===== config.mk =====
export PLATFORM = ihp-sg13g2
export DESIGN_NAME = corexy_step_decoder
export DESIGN_NICKNAME = d
export VERILOG_FILES = /design/src/rtl/corexy_step_decoder.sv
export SDC_FILE = /design/constraint.sdc
export NUM_CORES = 1
export LEC_CHECK = 0
export ABC_AREA = 1
export BUFFER_PORTS_ARGS = -buffer_cell sg13g2_buf_2
export CAP_MARGIN = 40
export CORE_AREA = 25 25 358 361
export CTS_BUF_LIST = sg13g2_buf_4 sg13g2_buf_8 sg13g2_buf_16
export DETAILED_ROUTE_END_ITERATION = 10
export DIE_AREA = 0 0 383 386
export PLACE_DENSITY_LB_ADDON = 0.3
export RECOVER_POWER = 100
export SLEW_MARGIN = 20
export SYNTH_ARGS = -nofsm -noshare
export SYNTH_HDL_FRONTEND = slang
export SYNTH_SLANG_ARGS = --single-unit

===== constraint.sdc =====
create_clock -name clk -period 4.2 [get_ports clk]
set_input_delay 0.42 -clock clk [delete_from_list [all_inputs] [get_ports clk]]
set_output_delay 0.42 -clock clk [all_outputs]
set_load 0.1 [all_outputs]

===== src/rtl/corexy_step_decoder.sv =====
// corexy_step_decoder: decodes two step/dir pulse trains into A/B/X/Y positions and step periods with a req/ack snapshot port
module corexy_step_decoder #(
  parameter int SYNC_STAGES = 2,
  parameter int MIN_PULSE   = 4,
  parameter int TIMEOUT     = 50000000
) (
  input  logic        clk,
  input  logic        rst_n,
  input  logic        step_1,
  input  logic        dir_1,
  input  logic        step_2,
  input  logic        dir_2,
  input  logic        clear,
  input  logic        snap_req,
  output logic        snap_ack,
  output logic [31:0] pos_a,
  output logic [31:0] pos_b,
  output logic [31:0] pos_x,
  output logic [31:0] pos_y,
  output logic [31:0] period_1,
  output logic [31:0] period_2,
  output logic [15:0] glitch_cnt,
  output logic        moving
);
  localparam int RW = $clog2(MIN_PULSE + 1);
  localparam int TW = $clog2(TIMEOUT + 1);
  typedef enum logic [1:0] {LOW, PEND, HIGH} filt_e;
  logic [SYNC_STAGES-1:0] sa_q, da_q, sb_q, db_q;
  logic [1:0]    step_s, dir_s, acc, rej;
  filt_e         st_q [2];
  filt_e         st_d [2];
  logic [RW-1:0] run_q [2];
  logic [RW-1:0] run_d [2];
  logic [TW-1:0] ival_q [2];
  logic [TW-1:0] ival_d [2];
  logic [TW-1:0] ival_inc [2];
  logic [31:0]   per_q [2];
  logic [31:0]   per_d [2];
  logic [1:0]    idle_q, idle_d;
  logic [31:0]   cnt_a_q, cnt_a_d, cnt_b_q, cnt_b_d;
  logic [15:0]   glitch_q, glitch_d;
  logic [16:0]   glitch_sum;
  logic [31:0]   x_live, y_live;
  logic          snap_ack_q, cap;
  logic [31:0]   pos_a_q, pos_b_q, pos_x_q, pos_y_q, period_1_q, period_2_q;
  logic [15:0]   glitch_cnt_q;
  assign step_s = {sb_q[SYNC_STAGES-1], sa_q[SYNC_STAGES-1]};
  assign dir_s  = {db_q[SYNC_STAGES-1], da_q[SYNC_STAGES-1]};
  // Metastability chains on the asynchronous step/dir inputs
  always_ff @(posedge clk or negedge rst_n) begin
    if (!rst_n) begin
      sa_q <= '0;
      da_q <= '0;
      sb_q <= '0;
      db_q <= '0;
    end else begin
      sa_q <= {sa_q[SYNC_STAGES-2:0], step_1};
      da_q <= {da_q[SYNC_STAGES-2:0], dir_1};
      sb_q <= {sb_q[SYNC_STAGES-2:0], step_2};
      db_q <= {db_q[SYNC_STAGES-2:0], dir_2};
    end
  end
  // Pulse-width filter: accept once per high phase after MIN_PULSE high clocks, reject shorter pulses
  always_comb begin
    acc = '0;
    rej = '0;
    for (int i = 0; i < 2; i++) begin
      st_d[i]  = st_q[i];
      run_d[i] = run_q[i];
      case (st_q[i])
        LOW: if (step_s[i]) begin
          run_d[i] = RW'(1);
          acc[i]   = (MIN_PULSE <= 1);
          st_d[i]  = (MIN_PULSE <= 1) ? HIGH : PEND;
        end
        PEND: if (!step_s[i]) begin
          rej[i]  = 1'b1;
          st_d[i] = LOW;
        end else begin
          run_d[i] = run_q[i] + RW'(1);
          acc[i]   = (run_d[i] == RW'(MIN_PULSE));
          st_d[i]  = acc[i] ? HIGH : PEND;
        end
        HIGH: st_d[i] = step_s[i] ? HIGH : LOW;
        default: st_d[i] = LOW;
      endcase
    end
  end
  // Interval counters, period capture and idle detection; clear overrides everything
  always_comb begin
    for (int i = 0; i < 2; i++) begin
      ival_inc[i] = (ival_q[i] == TW'(TIMEOUT)) ? ival_q[i] : ival_q[i] + TW'(1);
      ival_d[i]   = (clear | acc[i]) ? '0 : ival_inc[i];
      idle_d[i]   = clear | (~acc[i] & (idle_q[i] | (ival_inc[i] == TW'(TIMEOUT))));
      per_d[i]    = (clear | (~acc[i] & (ival_inc[i] == TW'(TIMEOUT)))) ? '0 :
                    (acc[i] & ~idle_q[i]) ? 32'(ival_inc[i]) : per_q[i];
    end
  end
  assign cnt_a_d    = clear ? '0 : acc[0] ? (dir_s[0] ? cnt_a_q - 32'd1 : cnt_a_q + 32'd1) : cnt_a_q;
  assign cnt_b_d    = clear ? '0 : acc[1] ? (dir_s[1] ? cnt_b_q - 32'd1 : cnt_b_q + 32'd1) : cnt_b_q;
  assign glitch_sum = {1'b0, glitch_q} + 17'(rej[0]) + 17'(rej[1]);
  assign glitch_d   = clear ? '0 : glitch_sum[16] ? 16'hFFFF : glitch_sum[15:0];
  // floor((A+B)/2) and floor((A-B)/2) built from halved operands plus the lost low-bit carry/borrow
  assign x_live = {cnt_a_q[31], cnt_a_q[31:1]} + {cnt_b_q[31], cnt_b_q[31:1]} + {31'b0, cnt_a_q[0] & cnt_b_q[0]};
  assign y_live = {cnt_a_q[31], cnt_a_q[31:1]} - {cnt_b_q[31], cnt_b_q[31:1]} - {31'b0, ~cnt_a_q[0] & cnt_b_q[0]};
  // Live channel state: filter FSMs, counters, periods, glitch count
  always_ff @(posedge clk or negedge rst_n) begin
    if (!rst_n) begin
      for (int i = 0; i < 2; i++) begin
        st_q[i]   <= LOW;
        run_q[i]  <= '0;
        ival_q[i] <= '0;
        per_q[i]  <= '0;
      end
      idle_q   <= 2'b11;
      cnt_a_q  <= '0;
      cnt_b_q  <= '0;
      glitch_q <= '0;
    end else begin
      for (int i = 0; i < 2; i++) begin
        st_q[i]   <= st_d[i];
        run_q[i]  <= run_d[i];
        ival_q[i] <= ival_d[i];
        per_q[i]  <= per_d[i];
      end
      idle_q   <= idle_d;
      cnt_a_q  <= cnt_a_d;
      cnt_b_q  <= cnt_b_d;
      glitch_q <= glitch_d;
    end
  end
  assign cap = snap_req & ~snap_ack_q;
  // Four-phase snapshot: capture pre-edge live values when a new request arrives, hold while acked
  always_ff @(posedge clk or negedge rst_n) begin
    if (!rst_n) begin
      snap_ack_q   <= 1'b0;
      pos_a_q      <= '0;
      pos_b_q      <= '0;
      pos_x_q      <= '0;
      pos_y_q      <= '0;
      period_1_q   <= '0;
      period_2_q   <= '0;
      glitch_cnt_q <= '0;
    end else begin
      snap_ack_q <= snap_req;
      if (cap) begin
        pos_a_q      <= cnt_a_q;
        pos_b_q      <= cnt_b_q;
        pos_x_q      <= x_live;
        pos_y_q      <= y_live;
        period_1_q   <= per_q[0];
        period_2_q   <= per_q[1];
        glitch_cnt_q <= glitch_q;
      end
    end
  end
  assign snap_ack   = snap_ack_q;
  assign pos_a      = pos_a_q;
  assign pos_b      = pos_b_q;
  assign pos_x      = pos_x_q;
  assign pos_y      = pos_y_q;
  assign period_1   = period_1_q;
  assign period_2   = period_2_q;
  assign glitch_cnt = glitch_cnt_q;
  assign moving     = ~&idle_q;
endmodule


==> impl_metrics.yaml, run 1 <==
global_routing:
  first_global_vias: 17700
  grt_overflow_total: 0
  grt_usage_pct: 6.865
  antenna_found_initial: 0
  grt_pass1_wl_um: 122000
  grt_max_degree: 9
worst_setup_path:
  path_common_cell: "nor2_1"
  cp-startpoint: "ival_q[26]$_DFF_PN0_"
  path_class: "reg2reg"
  cp.depth: 35
  crit_slowest_cell: "nor2_1"
  critPathCaptureType: "flip-flop"
  cp.arrival_ps: 3710
  startpoint_type: "flip-flop"
  required_ps: 4360
  critPathMaxFanout: 8
  reg2reg_depth: 35
  critical_path.max_stage_delay_ps: 290
  r2r-start: "ival_q[26]$_DFF_PN0_"
  critical_path_buf_inv_count: 12
  crit_family: "simple AND/OR/NAND/NOR gates"
timing:
  hold_viol: 0
  holdWs_ps: 191.6
  fmax_mhz: 281.5
  drv_fanout: 0
  period_share_pct: 84.57
  final.setup.tns_ps: 0
  worst_slew_pin_slew_ps: 640.5
  setup_slack_ps: 648.1
  period_needed_ps: 3552
  finalSetupViolations: 0
  finalMaxSlewViolations: 0
  fin_skew_ps: 7.062
  grt_setup_unrepaired: "no"
  maxSlewHeadroom_pct: 74.46
drt:
  dr.pass1.iters: 5
  via_per_inst: 5.961
  vias: 16920
  drt_iter0_markers: 746
  postRouteAntennaNets: 0
  drc_errors: 0
  wl_metal4_um: 1066
  routed_wl_um: 78920
  wl_metal2_um: 41130
  wl_per_cell_um: 27.80
  metal3_length_um: 36720
power_and_ir_drop:
  p_leak_nw: 4413
  ir_drop_mv: 4.239
  power_density_nw_per_um2: 288.0
run_status:
  status: "complete, no violations"
clock_tree:
  ctsRootBufferMaster: "buf_16"
  post-cts-setup-buffers: 0
  cts_resized: 0
  cts_sinks: 401
  worstSkewPairLatency_ps: 290
  ctsHoldBuffers: 0
  clk_pin_slew_ps: 20
  htree_num_levels: 3
  cts_tree: "done"
  clockBufferDepth: 3
  cts_made_buffers: 60
hold_path:
  min-delay-start: "sa_q[0]$_DFF_PN0_"
  hold_path.class: "reg2reg"
  hold_depth: 0
floorplan:
  die_area_um2: 147800
  die_h_um: 386
  tap_cells: 0
  start_util_pct: 35.84
  core_um2: 110500
  die_w_um: 383
  ios: 218
  fp-row-count: 88
synth:
  ys_types: 36
  synth_cells: 2540
  synth_seq_cells: 401
  synthTopCellsByArea: "dfrbpq_1 50%, nor2_1 6.4%, a21oi_1 6.3%"
  netlist.area_leader.share_pct: 49.61
  synth.largest_area_cell: "dfrbpq_1"
  syn_area_per_cell_um2: 15.59
  synth-main-ff-cell: "dfrbpq_1"
  yosysWarnings: 1
  yosysSeqAreaShare_pct: 49.61
  synthesis.area_um2: 39600
cells_and_area:
  syn2layout_area_growth_pct: 8.243
  final_nets: 2842
  final_area_um2: 42860
  num_antenna_cells: 0
  fin_cells: 2839
  layout-drive-gt1-share_pct: 3.980
flow_run:
  maxCapViolCount: 0
placement:
  pre_cts_ws_ps: 856.8
  dp_hpwl_um: 62930
  port_buffers: 205
  place_area_um2: 40450
  routabilityCongestion: 0.5167
  dp.cells: 2772
## synth_stat cells, types with 28 or more instances
| cell | instances |
|---|---|
| xor2_1 | 58 |
| nor3_1 | 43 |
| buf_8 | 55 |
| buf_1 | 96 |
| nand2_2 | 41 |
| nand3_1 | 123 |
| dfrbpq_1 | 401 |
| a21oi_1 | 276 |
| xnor2_1 | 151 |
| nor2_1 | 347 |
| inv_1 | 281 |
| mux2_1 | 28 |
| nand2b_1 | 38 |
| nand2_1 | 231 |
| o21ai_1 | 205 |
## through the flow
step | power [mW] | utilization [%]
floorplan | 8.384 | -
global placement | 9.048 | 36.61
detailed placement | 9.074 | 36.61
CTS | 12.56 | 39.32
global route | 12.85 | 38.79
finish | 12.34 | 38.79
## area by class of cell
cell class	instances	area (um^2)
clock inverter	1	5.443
clock buffer	66	2994
multi-input combinational	1668	15610
sequential	401	19640
inverter	299	1666
tie	12	87.09
timing repair buffer	392	2854
fill	7047	67630
## cell families after synthesis
| family | share of synthesized area [%] |
|---|---|
| mux | 1.283 |
| xor+xnor | 7.661 |
| compound gates | 11.61 |
| other cells | 0.01833 |
| simple gates | 19.40 |
| buf+inv | 10.42 |
| flops | 49.61 |
## routing by layer
metal / GRT usage [%] / share of wire [%]
Metal5: 0 / 0
Metal4: 0.1079 / 1.4
Metal3: 11.52 / 47
Metal2: 16.30 / 52
## cell usage in the layout, fill, tap and decap left out, drive strengths merged
master  count
a22oi       2
mux2       28
and3        1
nor2b      26
xnor2     151
nor2      365
nand3b     18
o21ai     205
nor3       47
xor2       58
nand2b     39
or2         1
buf       458
nand3     123
a21o        5
dfrbpq    401
inv       300
nand2     272
nand4      13
nor4       12
a21oi     286
and2       16
tielo      12
## report_power, final
group          internal (mW)  switching, mW
clock                   2.28           1.17
combinational          0.704           2.27
sequential              5.72          0.193
## flip-flops by register name, indices dropped and copies added, names as in the netlist, 16 cells and up
name        flops
glitch_q       16
pos_b          32
glitch_cnt     16
cnt_a_q        32
cnt_b_q        32
pos_a          32
per_q          52
period_2       26
ival_q         52
pos_x          32
pos_y          32
period_1       26
## final timing paths
check                                   endpoint  slack (ps)
setup reg to reg           per_q[45]$_DFFE_PN0P_         650
setup / recovery           per_q[45]$_DFFE_PN0P_         650
min in group asynchronous   ival_q[25]$_DFF_PN0_         680
max in group asynchronous  pos_a[27]$_DFFE_PN0P_        2530
hold / removal                 sa_q[1]$_DFF_PN0_         190
hold reg to reg                sa_q[1]$_DFF_PN0_         190
Note: power is estimated with default switching activity, not from simulation.
==> run 2, diff against run 1 <==
Clock period 4.2 ns to 3.4 ns, I/O delays scaled along.
==> run 2 against run 1 <==
Clock power is 23% higher. Critical path depth decreased by 7. Count of clock-buffer cells in the layout unchanged. Sequential cell count is the same. Worst hold slack got worse by 55 ps. Maximum frequency is 13% higher. Via count about the same. Critical path type unchanged. Critical endpoint is now cnt_b_q[31]$_DFFE_PN0P_. Largest power group unchanged. Highest routed layer unchanged.
==> impl_metrics.yaml, run 2 (same netlist as run 1, synthesis figures left out) <==
cells_and_area:
  layout_commonest_cell: "dfrbpq_1"
  mostFrequentLayoutCells: "400 x dfrbpq_1, 398 x buf_1, 347 x nor2_1"
  syn2layout_area_growth_pct: 9.146
  reg.largest.list: "ival_q (52), per_q (52)"
  num_antenna_cells: 0
  layout-drive-gt1-share_pct: 5.946
  final_nets: 2862
timing:
  finalSetupViolations: 0
  final.setup.tns_ps: 0
  worst_slew_pin_slew_ps: 512.6
  maxSlewHeadroom_pct: 79.56
  holdWs_ps: 136.3
  period_needed_ps: 3155
  finalMaxSlewViolations: 0
  drv_fanout: 0
  fin_skew_ps: 17.27
  period_share_pct: 92.79
  hold_viol: 0
  fmax_mhz: 317.0
floorplan:
  core_um2: 110500
  die_w_um: 383
  ios: 218
  fp-row-count: 88
  tap_cells: 0
  start_util_pct: 35.84
  die_h_um: 386
  die_area_um2: 147800
clock_tree:
  ctsRootBufferMaster: "buf_16"
  cts_made_buffers: 60
  clockBufferDepth: 3
  cts_tree: "done"
  cts_sinks: 401
  worstSkewPairLatency_ps: 300
  htree_num_levels: 3
  ctsHoldBuffers: 0
  clk_pin_slew_ps: 20
global_routing:
  grt_usage_pct: 6.909
  grt_overflow_total: 0
  grt_max_degree: 9
  antenna_found_initial: 0
  first_global_vias: 17930
  grt_pass1_wl_um: 122500
power_and_ir_drop:
  p_leak_nw: 4411
  power_density_nw_per_um2: 354.7
  ir_drop_mv: 14.68
worst_setup_path:
  crit_family: "simple AND/OR/NAND/NOR gates"
  cp.arrival_ps: 3330
  crit_slowest_cell: "dfrbpq_1"
  critPathMaxFanout: 7
  critical_path.max_stage_delay_ps: 230
  critPathCaptureType: "flip-flop"
  required_ps: 3580
  startpoint_type: "flip-flop"
  path_class: "reg2reg"
  critical_path_buf_inv_count: 1
drt:
  dr.pass1.iters: 5
  drc_errors: 0
  drt_iter0_markers: 738
  via_per_inst: 5.922
  wl_per_cell_um: 27.69
  vias: 16930
  postRouteAntennaNets: 0
  routed_wl_um: 79170
placement:
  routabilityCongestion: 0.5181
  port_buffers: 205
  dp_hpwl_um: 62820
hold_path:
  hold_path.class: "in2reg"
flow_run:
  maxCapViolCount: 0
run_status:
  status: "complete, no violations"
==> run 2: cell count changes in the layout (fill, tap and decap cells not counted), sizes merged <==
cell / previous run / this run
buf: 458 / 478
==> run 2: worst paths after layout <==
kind | cells past startpoint | slack [ps] | from | endpoint
worst max-delay path | 28 | 250 | db_q[1]$_DFF_PN0_ | cnt_b_q[31]$_DFFE_PN0P_
worst min-delay path | 1 | 140 | step_2 | sb_q[0]$_DFF_PN0_
worst max register to register | 28 | 250 | db_q[1]$_DFF_PN0_ | cnt_b_q[31]$_DFFE_PN0P_
worst min register to register | 0 | 200 | sa_q[0]$_DFF_PN0_ | sa_q[1]$_DFF_PN0_
max in group asynchronous | 5 | 1810 | rst_n | pos_y[4]$_DFFE_PN0P_
min in group asynchronous | 2 | 680 | rst_n | glitch_q[14]$_DFF_PN0_
==> run 2: metal layers <==
layer   wire length (um)  track usage, %  up-vias
Metal1                 -               -     9063
Metal2             41500           16.29     7737
Metal3             36940           11.73      130
Metal4               725         0.05112        0
Metal5                 0               0        -
==> run 2: repair_timing <==
action                                 CTS  global route
setup endpoints to repair                0            57
endpoints found under the hold margin    0             0
setup buffers                            0             9
gates resized for setup                  0            18
==> run 2: area by class of cell <==
cell class | count | area [um^2]
flip-flops and latches | 401 | 19650
fillers | 6965 | 67270
repair buffers | 412 | 3021
inverters | 299 | 1662
tie cells | 12 | 87.09
clock buffers | 66 | 2994
clock inverters | 1 | 5.443
multi-input cells | 1668 | 15800
==> run 2: metrics by stage <==
| stage | area [um^2] | utilization (%) | cells | total power, mW | setup slack (ps) |
|---|---|---|---|---|---|
| global placement | 40540 | 36.70 | 2782 | 11.18 | 198.2 |
| CTS | 43550 | 39.42 | 2850 | 15.53 | 168.5 |
| finish | 43220 | 39.12 | 2859 | 15.33 | 245.0 |
| floorplan | 39680 | - | 2551 | 10.36 | 693.1 |
| global route | 43220 | 39.12 | 2859 | 15.97 | -17.86 |
| detailed placement | 40550 | 36.70 | 2783 | 11.22 | 161.1 |
==> run 2: power by group <==
group	internal, mW	switching [mW]
Combinational	0.906	2.84
Clock	2.82	1.45
Sequential	7.07	0.236
Total	10.8	4.53
==> run 3, diff against run 2 <==
Settings changed: CORE_AREA 25 25 358 361 to 18 18 351 354, CTS_BUF_LIST sg13g2_buf_4 sg13g2_buf_8 sg13g2_buf_16 to default, DIE_AREA 0 0 383 386 to 0 0 369 372.
==> run 3 against run 2 <==
Sequential cell count stayed put. Non-clock buffer count is 2 lower. Sequential share of layout area hardly changed. Global-route usage is 0.47 points higher. Maximum frequency is 0.97% lower. Clock skew is 3.1 ps higher. Critical path type unchanged. Critical endpoint is now cnt_a_q[31]$_DFFE_PN0P_. Largest power group unchanged.
==> impl_metrics.yaml, run 3 (same netlist as run 1, synthesis figures left out) <==
run_status:
  status: "complete, no violations"
cells_and_area:
  syn2layout_area_growth_pct: 9.160
  seq_area_um2: 19650
  multiInputGateArea_um2: 15810
  reg.largest.list: "ival_q (52), per_q (52)"
  final_area_um2: 43220
  final_nets: 2860
  layout-drive-gt1-share_pct: 6.055
  num_antenna_cells: 0
  mostFrequentLayoutCells: "398 x dfrbpq_1, 398 x buf_1, 346 x nor2_1"
  n_fill_cell: 7016
  fin_cells: 2857
timing:
  maxSlewHeadroom_pct: 77.96
  fin_skew_ps: 20.32
  grt_setup_unrepaired: "yes"
  worst_slew_pin_slew_ps: 552.7
  holdWs_ps: 130.6
  hold_viol: 0
  period_needed_ps: 3186
  finalMaxSlewViolations: 0
  fmax_mhz: 313.9
  period_share_pct: 93.71
  finalSetupViolations: 0
  drv_fanout: 0
clock_tree:
  cts_sinks: 401
  clk_pin_slew_ps: 30
  cts_made_buffers: 60
  clockBufferDepth: 3
  htree_num_levels: 3
  cts_tree: "done"
  ctsRootBufferMaster: "buf_16"
  worstSkewPairLatency_ps: 300
global_routing:
  grt_usage_pct: 7.381
  grt_overflow_total: 0
  grt_max_degree: 9
  grt_pass1_wl_um: 121600
  antenna_found_initial: 0
  first_global_vias: 17810
worst_setup_path:
  critical_path.max_stage_delay_ps: 200
  critPathCaptureType: "flip-flop"
  reg2reg_depth: 35
  cp.arrival_ps: 3370
  crit_slowest_cell: "o21ai_1"
  critPathMaxFanout: 6
  startpoint_type: "flip-flop"
  path_common_cell: "nand2_2"
  path_class: "reg2reg"
  required_ps: 3580
drt:
  routed_wl_um: 78410
  drt_iter0_markers: 754
  wl_per_cell_um: 27.45
  postRouteAntennaNets: 0
  via_per_inst: 5.912
  drc_errors: 0
  dr.pass1.iters: 4
  vias: 16890
placement:
  place_area_um2: 40550
  dp_hpwl_um: 62000
  dp.cells: 2784
  port_buffers: 205
  routabilityCongestion: 0.5218
floorplan:
  die_area_um2: 137300
  start_util_pct: 35.79
  die_w_um: 369
  tap_cells: 0
  die_h_um: 372
  core_um2: 110600
  fp-row-count: 88
  ios: 218
power_and_ir_drop:
  swShare_pct: 29.53
  ir_drop_mv: 8.304
  power_mw: 15.30
  power_density_nw_per_um2: 354.0
  p_clk_share_pct: 28.0
  comb_power_share_pct: 24.3
  p_int_mw: 10.78
  p_leak_nw: 4413
  power_frac_seq_pct: 47.8
  p_switching_mw: 4.519
flow_run:
  maxCapViolCount: 0
hold_path:
  hold_path.class: "in2reg"
  hold_depth: 1
[run 3: cell count changes in the layout (fill, tap and decap cells not counted), sizes merged]
| cell | previous run | this run |
|---|---|---|
| dlygate4sd3 | 0 | 1 |
| buf | 478 | 475 |
[run 3: layer usage]
layer	GRT usage [%]	part of all wire, %	wire length (um)	vias to the layer above
Metal2	17.54	52	40940	7650
Metal3	12.45	46	36460	196
Metal5	0	0	0	-
Metal1	-	-	-	9044
Metal4	0.03093	1.3	1020	0
[run 3: cell type report]
type	count	share of cell area, %
multi-input combinational	1668	36.58
clock inverter	1	0.01259
inverter	299	3.866
clock buffer	66	6.926
timing repair buffer	410	6.951
sequential	401	45.46
tie	12	0.2015
[run 3: power groups by stage]
stage	clock (mW)	combinational (mW)	sequential, mW
2_1_floorplan	0	1.73	8.63
4_1_cts	4.34	3.85	7.32
3_3_place_gp	0	3.81	7.35
6_report	4.28	3.71	7.31
3_5_place_dp	0	3.83	7.37
5_1_grt	4.52	4.05	7.36
[run 3: worst max-delay path, delay by kind of cell, from the launching register on]
kind	cells	cell delay [ps]
AND/OR/NAND/NOR	20	1340
AO/OA/AOI/OAI	11	1210
buffers and inverters	3	200
flip-flops	1	180
XOR/XNOR	1	140
[run 3: worst paths after layout]
kind | to | slack (ps) | from
min | snap_ack$_DFF_PN0_ | 130 | snap_req
max | cnt_a_q[31]$_DFFE_PN0P_ | 210 | cnt_a_q[1]$_DFFE_PN0P_
min in group asynchronous | pos_x[20]$_DFFE_PN0P_ | 450 | rst_n
max in group asynchronous | period_2[23]$_DFFE_PN0P_ | 1860 | rst_n
min reg2reg | sb_q[1]$_DFF_PN0_ | 190 | sb_q[0]$_DFF_PN0_
max reg2reg | cnt_a_q[31]$_DFFE_PN0P_ | 210 | cnt_a_q[1]$_DFFE_PN0P_
[run 3: through the flow]
stage / util (%) / worst slack [ps] / setup TNS [ps]
floorplan: - / 693.1 / 0
global placement: 36.65 / 185.3 / 0
detailed placement: 36.65 / 156.3 / 0
CTS: 39.36 / 162.0 / 0
global route: 39.06 / -50.36 / -341.2
finish: 39.06 / 214.0 / 0
[run 3: repair_timing]
action	4_1_cts	5_1_grt
hold endpoints to repair	0	1
endpoints found under the setup margin	0	48
gates resized for setup	0	14
setup buffers	0	5
hold buffers	0	1
